===== config.mk =====
export PLATFORM = asap7
export DESIGN_NAME = izqader_serial_feeder_flat
export DESIGN_NICKNAME = d
export VERILOG_FILES = /design/src/rtl/izqader_serial_feeder_pkg.sv /design/src/rtl/izqader_serial_feeder_if.sv /design/src/rtl/izqader_serial_feeder_bit_code.sv /design/src/rtl/izqader_serial_feeder.sv /design/src/flat_wrapper.sv
export SDC_FILE = /design/constraint.sdc
export NUM_CORES = 1
export LEC_CHECK = 0
export ABC_AREA = 1
export BUFFER_PORTS_ARGS = -buffer_cell BUFx2_ASAP7_75t_R
export CAP_MARGIN = 20
export CORE_ASPECT_RATIO = 2
export CORE_MARGIN = 1
export CORE_UTILIZATION = 25
export CORNER = BC
export CTS_CLUSTER_DIAMETER = 50
export DETAILED_ROUTE_END_ITERATION = 10
export GPL_TIMING_DRIVEN = 0
export SLEW_MARGIN = 20
export SYNTH_ARGS = -nofsm -noshare
export SYNTH_HDL_FRONTEND = slang
export SYNTH_SLANG_ARGS = --single-unit

===== constraint.sdc =====
# times in ps, capacitances in fF
create_clock -name clk -period 140 [get_ports clk]
set_input_delay 7 -clock clk [delete_from_list [all_inputs] [get_ports clk]]
set_output_delay 7 -clock clk [all_outputs]
set_load 1 [all_outputs]

===== src/rtl/izqader_serial_feeder_pkg.sv =====
// Shared types and encodings for the serial comparator feeder.
//   stateT        : feeder FSM states
//   RES_*         : final relation codes reported on result
//   YZ_*          : per-bit {y,z} step codes consumed by the comparator
package izqader_pkg;

    typedef enum logic [1:0] {
        IDLE = 2'd0,
        SCAN = 2'd1,
        DONE = 2'd2
    } stateT;

    localparam logic [1:0] RES_NONE = 2'b00;
    localparam logic [1:0] RES_EQ   = 2'b01;
    localparam logic [1:0] RES_A_GT = 2'b10;
    localparam logic [1:0] RES_B_GT = 2'b11;

    localparam logic [1:0] YZ_IDLE = 2'b00;
    localparam logic [1:0] YZ_EQ   = 2'b01;
    localparam logic [1:0] YZ_AGTB = 2'b10;
    localparam logic [1:0] YZ_BGTA = 2'b11;

endpackage


===== src/rtl/izqader_serial_feeder_if.sv =====
// Handshake/bus bundle between the feeder and its environment.
//   start, a, b      : scan request and the two words to compare
//   step_ready       : downstream accepts the current step
//   step_valid, y, z : current step and its code
//   bit_idx          : index of the bit being presented
//   busy, done       : activity flag and end-of-scan pulse
//   result           : final relation
// modport master: the feeder side; modport slave: the environment side.
interface izqader_serial_feeder_if #(
    parameter int WIDTH = 3,
    parameter int CNT_W = $clog2(WIDTH) + 1
);
    logic             start;
    logic [WIDTH-1:0] a;
    logic [WIDTH-1:0] b;
    logic             step_ready;
    logic             step_valid;
    logic             y;
    logic             z;
    logic [CNT_W-1:0] bit_idx;
    logic             busy;
    logic             done;
    logic [1:0]       result;

    modport master (
        input  start, a, b, step_ready,
        output step_valid, y, z, bit_idx, busy, done, result
    );

    modport slave (
        output start, a, b, step_ready,
        input  step_valid, y, z, bit_idx, busy, done, result
    );
endinterface


===== src/rtl/izqader_serial_feeder_bit_code.sv =====
// Combinational per-bit step encoder.
//   aBit, bBit : one bit of word A and word B
//   yz         : {y,z} code (equal, A greater, B greater)
module izqader_bit_code (
    input  logic       aBit,
    input  logic       bBit,
    output logic [1:0] yz
);
    import izqader_pkg::*;

    always_comb begin
        yz = YZ_EQ;
        if (aBit && !bBit) begin
            yz = YZ_AGTB;
        end else if (!aBit && bBit) begin
            yz = YZ_BGTA;
        end
    end
endmodule


===== src/rtl/izqader_serial_feeder.sv =====
// Serial feeder: captures two words on start and walks them MSB to LSB,
// presenting one {y,z} step per accepted handshake, then reports the relation.
//   clk, rst_n : clock and asynchronous active-low reset
//   bus        : izqader_serial_feeder_if.master (start/a/b in, step handshake,
//                bit_idx, busy, done, result out)
// Build option: IZQADER_FULL_SCAN_EN -- when defined the scan always walks all
// WIDTH bits, latching the first difference; otherwise it stops early.
module izqader_serial_feeder #(
    parameter int WIDTH = 3,
    parameter int CNT_W = $clog2(WIDTH) + 1
) (
    input  logic                    clk,
    input  logic                    rst_n,
    izqader_serial_feeder_if.master bus
);
    import izqader_pkg::*;

    localparam logic [CNT_W-1:0] TOP_IDX = CNT_W'(WIDTH - 1);

    stateT            state;
    logic [WIDTH-1:0] capA;
    logic [WIDTH-1:0] capB;
    logic [CNT_W-1:0] bitIdx;
    logic [1:0]       yzReg;
    logic [1:0]       result;
    logic             stepValid;
    logic             busy;
    logic             done;

    logic [CNT_W-1:0] nextIdx;
    logic             nextA;
    logic             nextB;
    logic [1:0]       nextCode;
    logic [1:0]       startCode;
    logic             accept;
    logic             isDiff;
    logic [1:0]       diffRes;

    // Code for the following bit is prepared ahead so y/z stay registered.
    assign nextIdx = bitIdx - 1'b1;
    assign nextA   = |(capA & (WIDTH'(1) << nextIdx));
    assign nextB   = |(capB & (WIDTH'(1) << nextIdx));

    izqader_bit_code uNextCode (
        .aBit (nextA),
        .bBit (nextB),
        .yz   (nextCode)
    );

    izqader_bit_code uStartCode (
        .aBit (bus.a[WIDTH-1]),
        .bBit (bus.b[WIDTH-1]),
        .yz   (startCode)
    );

    assign accept  = stepValid && bus.step_ready;
    assign isDiff  = (yzReg != YZ_EQ);
    assign diffRes = (yzReg == YZ_AGTB) ? RES_A_GT : RES_B_GT;

    always_ff @(posedge clk or negedge rst_n) begin
        if (!rst_n) begin
            state     <= IDLE;
            capA      <= '0;
            capB      <= '0;
            bitIdx    <= '0;
            yzReg     <= YZ_IDLE;
            result    <= RES_NONE;
            stepValid <= 1'b0;
            busy      <= 1'b0;
            done      <= 1'b0;
        end else begin
            case (state)
                IDLE: begin
                    done <= 1'b0;
                    if (bus.start) begin
                        capA      <= bus.a;
                        capB      <= bus.b;
                        bitIdx    <= TOP_IDX;
                        yzReg     <= startCode;
                        result    <= RES_NONE;
                        stepValid <= 1'b1;
                        busy      <= 1'b1;
                        state     <= SCAN;
                    end
                end
                SCAN: begin
                    if (accept) begin
`ifdef IZQADER_FULL_SCAN_EN
                        if (isDiff && result == RES_NONE) begin
                            result <= diffRes;
                        end
                        if (bitIdx == '0) begin
                            if (!isDiff && result == RES_NONE) begin
                                result <= RES_EQ;
                            end
                            stepValid <= 1'b0;
                            yzReg     <= YZ_IDLE;
                            done      <= 1'b1;
                            state     <= DONE;
                        end else begin
                            bitIdx <= nextIdx;
                            yzReg  <= nextCode;
                        end
`else
                        if (isDiff || bitIdx == '0) begin
                            result    <= isDiff ? diffRes : RES_EQ;
                            stepValid <= 1'b0;
                            yzReg     <= YZ_IDLE;
                            done      <= 1'b1;
                            state     <= DONE;
                        end else begin
                            bitIdx <= nextIdx;
                            yzReg  <= nextCode;
                        end
`endif
                    end
                end
                DONE: begin
                    // Start is deliberately not sampled here.
                    done  <= 1'b0;
                    busy  <= 1'b0;
                    state <= IDLE;
                end
                default: begin
                    state <= IDLE;
                end
            endcase
        end
    end

    assign bus.step_valid = stepValid;
    assign bus.y          = yzReg[1];
    assign bus.z          = yzReg[0];
    assign bus.bit_idx    = bitIdx;
    assign bus.busy       = busy;
    assign bus.done       = done;
    assign bus.result     = result;

endmodule


===== src/flat_wrapper.sv =====
// flat-port wrapper written by rule: the top's interface ports become plain ports
module izqader_serial_feeder_flat import izqader_pkg::*;
#(
    parameter int WIDTH = 3,
    parameter int CNT_W = $clog2(WIDTH) + 1
)
  (clk, rst_n, bus_start, bus_a, bus_b, bus_step_ready, bus_step_valid, bus_y, bus_z, bus_bit_idx, bus_busy, bus_done, bus_result);
  izqader_serial_feeder_if #(.WIDTH(WIDTH), .CNT_W(CNT_W)) bus_i ();
  input  logic clk;
  input  logic rst_n;
  input wire logic [$bits(bus_i.start)-1:0] bus_start;
  input wire logic [$bits(bus_i.a)-1:0] bus_a;
  input wire logic [$bits(bus_i.b)-1:0] bus_b;
  input wire logic [$bits(bus_i.step_ready)-1:0] bus_step_ready;
  output wire logic [$bits(bus_i.step_valid)-1:0] bus_step_valid;
  output wire logic [$bits(bus_i.y)-1:0] bus_y;
  output wire logic [$bits(bus_i.z)-1:0] bus_z;
  output wire logic [$bits(bus_i.bit_idx)-1:0] bus_bit_idx;
  output wire logic [$bits(bus_i.busy)-1:0] bus_busy;
  output wire logic [$bits(bus_i.done)-1:0] bus_done;
  output wire logic [$bits(bus_i.result)-1:0] bus_result;
  assign bus_i.start = bus_start;
  assign bus_i.a = bus_a;
  assign bus_i.b = bus_b;
  assign bus_i.step_ready = bus_step_ready;
  assign bus_step_valid = bus_i.step_valid;
  assign bus_y = bus_i.y;
  assign bus_z = bus_i.z;
  assign bus_bit_idx = bus_i.bit_idx;
  assign bus_busy = bus_i.busy;
  assign bus_done = bus_i.done;
  assign bus_result = bus_i.result;
  izqader_serial_feeder #(.WIDTH(WIDTH), .CNT_W(CNT_W)) u_core (.clk(clk), .rst_n(rst_n), .bus(bus_i));
endmodule

After elaboration in Yosys (flattened, before gate mapping)

Cells that the tools add are included.

$add $sub $neg: 1
Equal/unequal tests: 8
Shift-type cells: 1
Mux-type cells: 30
Bitwise logic cells: 2
Reduce and logical (&&, ||, !) cells: 25

Operator list:

| cell                | number |
|---|---|
| $mux 2              | 14 |
| $pmux 2 s2          | 3 |
| $mux 3              | 3 |
| $reduce_and 3->1    | 3 |
| $reduce_and 4->1    | 2 |
| $and 3x3->3         | 2 |
| $mux 1              | 6 |
| $ne 2x1->1 const B  | 3 |
| $pmux 1 s2          | 3 |
| $pmux 3 s2          | 1 |
| $reduce_bool 2->1   | 3 |
| $reduce_or 3->1     | 2 |
| $logic_and 1x1->1   | 5 |
| $eq 2x2->1 const B  | 2 |
| $logic_not 1->1     | 4 |
| $ne 2x2->1 const B  | 2 |
| $reduce_and 2->1    | 2 |
| $logic_not 3->1     | 1 |
| $shl 1x3->3 const A | 1 |
| $sub 3x1->3 const B | 1 |
| $eq 2x1->1 const B  | 1 |
| $logic_not 2->1     | 1 |
| $reduce_or 2->1     | 1 |
| $logic_or 1x1->1    | 1 |

Register bits after elaboration: 18
Bits of input ports: 10
Output and inout bits: 10
Word-level logic and storage cells: 76

Longest topological paths before layout

Gate-level depths: netlist of the first run.

Depth after elaboration: 11
Depth in mapped cells: 9

By module

A second synthesis of the first run with hierarchy kept.

Cell total of the unflattened synthesis: 115
Area, all modules: 16.082 um^2

By module, submodules not included:

| module                | instances | cells each | area each (um^2) | sequential area each (um^2) |
|---|---|---|---|---|
| izqader_serial_feeder | 1         | 109        | 15.469           | 6.823 |
| izqader_bit_code      | 2         | 3          | 0.306            | 0.000 |

Least setup slack after synthesis of the first run

Ideal clock, no wire load.

Path kind: flip-flop to flip-flop
From: register u_core.state[0]
To: register u_core.bitIdx[2] (netlist: u_core.bus.bit_idx[2])
Setup time: 14.5 ps
Arrival time: 149.3 ps
Required time: 125.5 ps
Slack: -23.8 ps
Stages on the path, launching flop included: 9
Path buffers: 0
Cell sequence: DFFASRHQNx1 > INVx3 > AND2x4 > NAND2x2 > AND2x4 > INVx5 > NAND2x2 > AO21x2 > AND2x4

Longest elaborated chain between the ends: 3

RTL lines:

| element                                                   | RTL line                     | RTL |
|---|---|---|
| start, declared                                           | izqader_serial_feeder.sv:20  | `stateT state;` |
| start signal, assigned                                    | izqader_serial_feeder.sv:62  | `state <= IDLE;` |
| start signal, assigned                                    | izqader_serial_feeder.sv:83  | `state <= SCAN;` |
| start signal, assigned                                    | izqader_serial_feeder.sv:110 | `state <= DONE;` |
| $eq 2x1->1 or $logic_not 2->1 (tied branches)             | izqader_serial_feeder.sv:72  | `case (state)` |
| $ne 2x2->1 (no source line), or another cell as far along | -                            |  |
| $reduce_and 4->1 (no source line)                         | -                            |  |
| end signal, assigned                                      | izqader_serial_feeder.sv:112 | `bitIdx <= nextIdx;` |
| end, declared                                             | izqader_serial_feeder.sv:23  | `logic [CNT_W-1:0] bitIdx;` |

Several ways; a longest one is shown, not always the timed one.
A chain may end at the register's enable or synchronous reset.

Final worst setup path of the first run

From: register u_core.yzReg[0]
To: register u_core.bitIdx[1] (netlist: u_core.bus.bit_idx[1])

Longest elaborated chain between the ends: 4

RTL lines:

| element                           | RTL line                     | RTL |
|---|---|---|
| start, declared                   | izqader_serial_feeder.sv:24  | `logic [1:0] yzReg;` |
| start signal, assigned            | izqader_serial_feeder.sv:79  | `yzReg <= startCode;` |
| start signal, assigned            | izqader_serial_feeder.sv:113 | `yzReg <= nextCode;` |
| $ne 2x1->1                        | izqader_serial_feeder.sv:57  | `assign isDiff = (yzReg != YZ_EQ);` |
| $logic_or 1x1->1                  | izqader_serial_feeder.sv:105 | `if (isDiff \|\| bitIdx == '0) begin` |
| $ne 2x2->1 (no source line)       | -                            |  |
| $reduce_and 4->1 (no source line) | -                            |  |

No other way between the ends.

==> results of run 1 <==
-- kinds of logic after synthesis --
| group | synth area share (%) |
|---|---|
| simple gates | 33.1 |
| buf+inv | 10.6 |
| compound gates | 14.5 |
| flops | 40.5 |
| xor+xnor | 0.952 |
| other cells | 0.260 |
-- registers in the layout, summed over array words and instances (netlist names) --
| name | flops |
|---|---|
| u_core.yzReg | 2 |
| u_core.bus.result | 2 |
| u_core.bus.busy | 1 |
| u_core.bus.step_valid | 1 |
| u_core.capA | 3 |
| u_core.bus.done | 1 |
| u_core.bus.bit_idx | 3 |
| u_core.capB | 3 |
| u_core.state | 2 |
-- cell type report --
cell class	instances	area (µm²)
buffer	3	0.437
sequential	18	6.82
multi-input combinational	70	8.28
fill	337	40.2
tap	84	2.45
inverter	23	1.31
clock buffer	4	0.481
timing repair buffer	52	4.17
tie	18	0.787
-- worst max-delay path, stage by stage (launching register included) --
cell and delay, ps:
DFFASRHQNx1 55, INVx4 11, NAND2x2 8, INVx3 7, OAI21x1 18, NAND2x2 16
NAND2x2 8, AO21x2 21, NAND2x1 9
-- metal layers --
metal | track usage [%] | wire (µm)
M6 | 0 | 0
M5 | 1.46 | 12
M4 | 0.764 | 12
M2 | 5.77 | 84
M3 | 9.89 | 199
M7 | 0 | 0
-- cells in the mapped netlist --
master	count	area (µm²)
INVx2	2	0.117
OA22x2	1	0.146
AND2x4	4	0.583
AOI21x1	1	0.117
OAI22x1	2	0.292
NOR2x2	3	0.437
AO21x2	1	0.102
OA21x2	1	0.102
BUFx2	1	0.0729
INVx5	2	0.204
NAND3x1	7	1.12
AO21x1	11	0.962
XNOR2x2	1	0.160
NAND2x1	6	0.525
AND3x2	1	0.102
NOR3x1	2	0.321
NOR2x1	13	1.14
AND2x2	1	0.0875
OAI21x1	5	0.583
AND3x4	1	0.204
INVx4	1	0.0875
NAND2x2	6	0.875
INVx1	15	0.656
AND3x1	2	0.175
TIEHIx1	1	0.0437
BUFx6f	3	0.437
DFFASRHQNx1	18	6.82
INVx3	3	0.219
AOI22x1	1	0.146
-- worst max path at each step --
stage	start	endpoint	slack (ps)
after global routing	u_core.yzReg[0]	u_core.bus.bit_idx[1]	-30
final	u_core.yzReg[0]	u_core.bus.bit_idx[1]	-25
after detailed placement	u_core.state[0]	u_core.bus.bit_idx[2]	-32
after CTS	u_core.yzReg[0]	u_core.bus.bit_idx[1]	-25
after global placement	u_core.state[0]	u_core.bus.bit_idx[2]	-31
after floorplan	u_core.state[0]	u_core.bus.bit_idx[2]	-22
-- metrics by stage --
stage                     hold WS [ps]  std cells
after detailed placement          14.6        236
final                             4.29        272
after CTS                         4.24        267
after global placement            15.5        236
after global routing              4.45        272
after floorplan                  -9.90        133
-- what timing repair did --
action | 4_1_cts | 5_1_grt
setup buffers | 11 | 5
setup endpoints to repair | 11 | 17
gates resized for setup | 4 | 2
endpoints found under the hold margin | 27 | 0
hold buffers | 17 | 0
pin swaps | 8 | 6
-- cells in the final DEF (no fill, tap or decap) --
cell	Yosys	final
BUFx2	1	36
DFFASRHQNx1	18	18
TIEHIx1	1	18
INVx1	15	15
NOR2x1	13	13
BUFx3	0	13
AO21x1	11	11
NAND3x1	7	7
NAND2x2	6	6
NAND2x1	6	6
BUFx6f	3	5
OAI21x1	5	5
AND2x4	4	4
INVx3	3	3
NOR2x2	3	3
BUFx4	0	3
INVx4	1	2
INVx5	2	2
NOR3x1	2	2
AND3x4	1	2
OAI22x1	2	2
AND3x1	2	2
INVx2	2	1
AND2x2	1	1
AOI22x1	1	1
OA22x2	1	1
AO21x2	1	1
XNOR2x2	1	1
OA21x2	1	1
AOI21x1	1	1
BUFx8	0	1
BUFx4f	0	1
-- where the power goes --
part | leakage (nW) | internal (mW) | total, mW | switching [mW]
logic | 10.6 | 0.433 | 0.874 | 0.441
clock network | 0.381 | 0.0834 | 0.146 | 0.0629
registers | 2.05 | 0.307 | 0.388 | 0.0811
total | 13.0 | 0.823 | 1.41 | 0.585
==> results.cfg, run 1 <==
[placed_design]
gp_congestion = 0.514
place_ws_ps = -31.5
place_area_um2 = 21.4
dp_hpwl_um = 251
io_buffers = 19

[clock_network]
cts_buffer_depth = 2
clockRootBuffer = BUFx4
clk_pin_slew_worst_paths_ps = 16
cts_sinks = 18
htree_levels = 1
cts_tree = built
numCtsBuffers = 3
clk_latency_ps = 39

[sta]
finalCritPeriodShare_pct = 118
drv_slew = 0
fmax_mhz = 6080
setup_viol = 11
relSlewSlack_pct = 80.7
fin_skew_ps = 1.85
fin_crit_ps = 165
worstMarginPinSlew_ps = 61.7
setup_ws_ps = -24.6
rsz0062_at_grt = yes
finalHoldViolations = 0
fin_tns_setup_ps = -192

[power]
max-vdd-ir-drop_mv = 13.0
p_per_area_nw_per_um2 = 56900
p_leak_nw = 13.0
total_power_mw = 1.41

[status]
violations = setup timing
status = finished with violations

[synthesis]
ys_warn_count = 1
syn_area_per_cell_um2 = 0.145
synth_cell_types = 29
postSynthCellCount = 116
ys_seq_area_share_pct = 40.5
ys_ff_latch = 18
synth_area_um2 = 16.8

[routing]
routed-via-count = 1171
wl_per_cell_um = 1.14
dr.pass1.iters = 2
dr.first_iter.drc_count = 19
via_per_inst = 4.31
drc = 0
wirelength_um = 310
ant_nets = 0

[global_route]
overflow = 0
grt_max_degree = 19
grt_pass1_vias = 1198
grt_util_all_layers_pct = 3.79
grt_pass1_wl_um = 503

[hold_path]
worstHoldStart = bus_a[0]
hp-class = primary input to flip-flop
hold_depth = 4
min_to = u_core.capA[0]

[critical_path]
startpoint_type = flip-flop
worstPathMaxFanout = 3
path_class = flip-flop to flip-flop
worst_setup_path_end_kind = flip-flop
reg2reg_from = u_core.yzReg[0]
worstPathArrival_ps = 191
r2r_cells = 8
required_ps = 167
r2r_end = u_core.bus.bit_idx[1]
reg2reg_setup_slack_ps = -25

[die]
die_x_um = 7.80
die_y_um = 13.6
ios = 20
dieArea_um2 = 106
rows = 42
initial_utilization_pct = 25.9
coreArea_um2 = 64.9

[final_layout]
drive_above_1_share_pct = 46.3
area_growth_pct = 46.9
post-route-util_pct = 38.1
fin_nets = 199
final_area_um2 = 24.7
antennaDiodeCount = 0

[flow_run]
maxCapViolations = 0
(Power assumes the default switching activity.)
==> run 2, diff against run 1 <==
--- a/config.mk
+++ b/config.mk
@@ -5,8 +5,7 @@
 export SDC_FILE = /design/constraint.sdc
 export NUM_CORES = 1
 export LEC_CHECK = 0
-export ABC_AREA = 1
-export BUFFER_PORTS_ARGS = -buffer_cell BUFx2_ASAP7_75t_R
+export BUFFER_PORTS_ARGS = -buffer_cell BUFx3_ASAP7_75t_R
 export CAP_MARGIN = 20
 export CORE_ASPECT_RATIO = 2
 export CORE_MARGIN = 1
==> run 2 against run 1 <==
Effect of this change: the flow still finishes with violations (setup timing); count of clock-buffer cells in the layout did not move; total power fell by 7.1%; die area fell by 12%; final cell count fell by 9.6%; global-route usage rose by 0.67 points; sequential cell count did not move; sequential power fell by 2%; cell area fell by 13%; clock skew rose by 0.54 ps; clock power fell by 16%; critical endpoint is now u_core.yzReg[1]; largest cell class is now registers.
==> results.cfg, run 2 <==
[power]
total_power_mw = 1.31
p_per_area_nw_per_um2 = 60400
max-vdd-ir-drop_mv = 17.7
p_leak_nw = 10.9

[critical_path]
startpoint_type = flip-flop
cp_cell_sequence = BUFx6f, BUFx6f, INVx4, AO21x1, OA21x2, XNOR2x1, AO32x1
required_ps = 163
worstPathMaxFanout = 7
slowest_delay_ps = 45
r2r_cells = 7
path_common_cell = BUFx6f
worstPathArrival_ps = 184
cp_num_cells = 7
startpoint = u_core.bus.bit_idx[1]
worst_setup_path_end_kind = flip-flop
path_class = flip-flop to flip-flop
critPathBufInv = 3
cp_slowest_cell = DFFASRHQNx1
reg2reg_from = u_core.bus.bit_idx[1]
path_delay_family = compound AO/OA/AOI/OAI gates

[placed_design]
dp_hpwl_um = 248
place_ws_ps = -22.9
io_buffers = 19
gp_congestion = 0.498
place_area_um2 = 19.2

[status]
status = finished with violations
violations = setup timing

[synthesis]
ys_ff_latch = 18
synth_cell_types = 25
synth_area_um2 = 14.4
postSynthCellCount = 103
synth_flop_cell = DFFASRHQNx1
yosysMostFrequentCell = DFFASRHQNx1
ys_top_cells_by_area = DFFASRHQNx1 (47%), AO21x1 (9.1%), AND2x2 (4.9%)
synth.top_cell.area_share_pct = 47.3
async_flop_share_pct = 100
syn_area_per_cell_um2 = 0.140
ys_warn_count = 1
yosys.area.top_type = DFFASRHQNx1
yosys-top-cells-count = DFFASRHQNx1 (18), AO21x1 (15), INVx1 (13)
ys_seq_area_share_pct = 47.3

[final_layout]
post-route-util_pct = 38.8
fin_nets = 179
antennaDiodeCount = 0
final_area_um2 = 21.6
drive_above_1_share_pct = 42.9
final_cell_mix = BUFx3 (29), BUFx2 (19), DFFASRHQNx1 (18), TIEHIx1 (18), AO21x1 (14)
area_growth_pct = 50.0
final_common_cell = BUFx3

[sta]
finalHoldViolations = 0
rsz0062_at_grt = yes
worstMarginPinSlew_ps = 57.7
fin_skew_ps = 2.39
drv_slew = 0
setup_ws_ps = -20.8
relSlewSlack_pct = 82.0
fin_tns_setup_ps = -220
fin_crit_ps = 161
setup_viol = 18
finalCritPeriodShare_pct = 115
fmax_mhz = 6220

[die]
dieArea_um2 = 93.9
initial_utilization_pct = 25.9
ios = 20
coreArea_um2 = 55.7
die_x_um = 7.37
rows = 39
die_y_um = 12.7

[clock_network]
htree_levels = 1
clk_pin_slew_worst_paths_ps = 23
clk_latency_ps = 33
cts_buffer_depth = 2
cts_tree = built
clockRootBuffer = BUFx2
cts_sinks = 18
numCtsBuffers = 3

[global_route]
overflow = 0
grt_pass1_wl_um = 527
grt_max_degree = 19
grt_pass1_vias = 1177
grt_util_all_layers_pct = 4.46

[hold_path]
hold_depth = 3
hp-class = primary input to flip-flop
worstHoldStart = bus_step_ready

[routing]
wl_per_cell_um = 1.32
dr.first_iter.drc_count = 12
routed-via-count = 1122
ant_nets = 0
drc = 0
dr.pass1.iters = 2
via_per_inst = 4.56
wirelength_um = 324

[flow_run]
maxCapViolations = 0
## run 2: timing repair
item / in CTS / in global routing
pin swaps: 9 / 7
endpoints found under the hold margin: 24 / 0
setup buffers: 8 / 2
cloned: 0 / 0
hold buffers: 15 / 0
endpoints found under the setup margin: 16 / 18
resized for setup: 1 / 0
## run 2: per-layer routing
layer,wire (µm),track usage (%),vias up
M7,0,0,-
M4,22,1.25,11
M6,0,0,0
M2,93,7.32,608
M5,7,1.28,0
M3,199,11.2,54
M1,-,-,449
## run 2: metrics by stage
| stage | cells | hold WS (ps) |
|---|---|---|
| final | 246 | 4.19 |
| after global routing | 246 | 2.76 |
| after CTS | 244 | 2.93 |
| after detailed placement | 217 | 10.6 |
| after global placement | 217 | 10.7 |
| after floorplan | 120 | -9.90 |
## run 2: cells by family after synthesis
group / after synthesis / synth area share, %
DFF: 18 / 47.3
xor gates and xnor gates: 2 / 2.33
buffers and inverters: 20 / 8.49
and+or+nand+nor: 32 / 20.1
other: 1 / 0.303
AOI/OAI and AO/OA: 30 / 21.4
## run 2: where the power goes
| group | internal, mW | leakage, nW | switching, mW |
|---|---|---|---|
| clock network | 0.0611 | 0.283 | 0.0613 |
| registers | 0.313 | 2.07 | 0.0692 |
| logic | 0.424 | 8.53 | 0.379 |
| total | 0.798 | 10.9 | 0.510 |
## run 2: worst paths after layout
path / end / slack [ps]
max: u_core.yzReg[1] / -21
min: u_core.bus.done / 4
max reg2reg: u_core.yzReg[1] / -21
min reg2reg: u_core.bus.busy / 41
max in group asynchronous: u_core.capA[2] / 115
min in group asynchronous: u_core.bus.result[0] / 11
## run 2: area by class of cell
cell class	count	area, µm²
Inverter	16	0.802
Fill cell	298	34.1
Sequential cell	18	6.82
Tie cell	18	0.787
Clock buffer	4	0.394
Buffer	4	0.452
Multi-Input combinational cell	64	6.42
Tap cell	78	2.27
Timing Repair Buffer	44	3.69
## run 2: worst register-to-register path: stages, from the launching register on
cell and delay (ps):
DFFASRHQNx1 45, BUFx6f 18, BUFx6f 14, INVx4 5, AO21x1 15, OA21x2 19, XNOR2x1 16, AO32x1 18
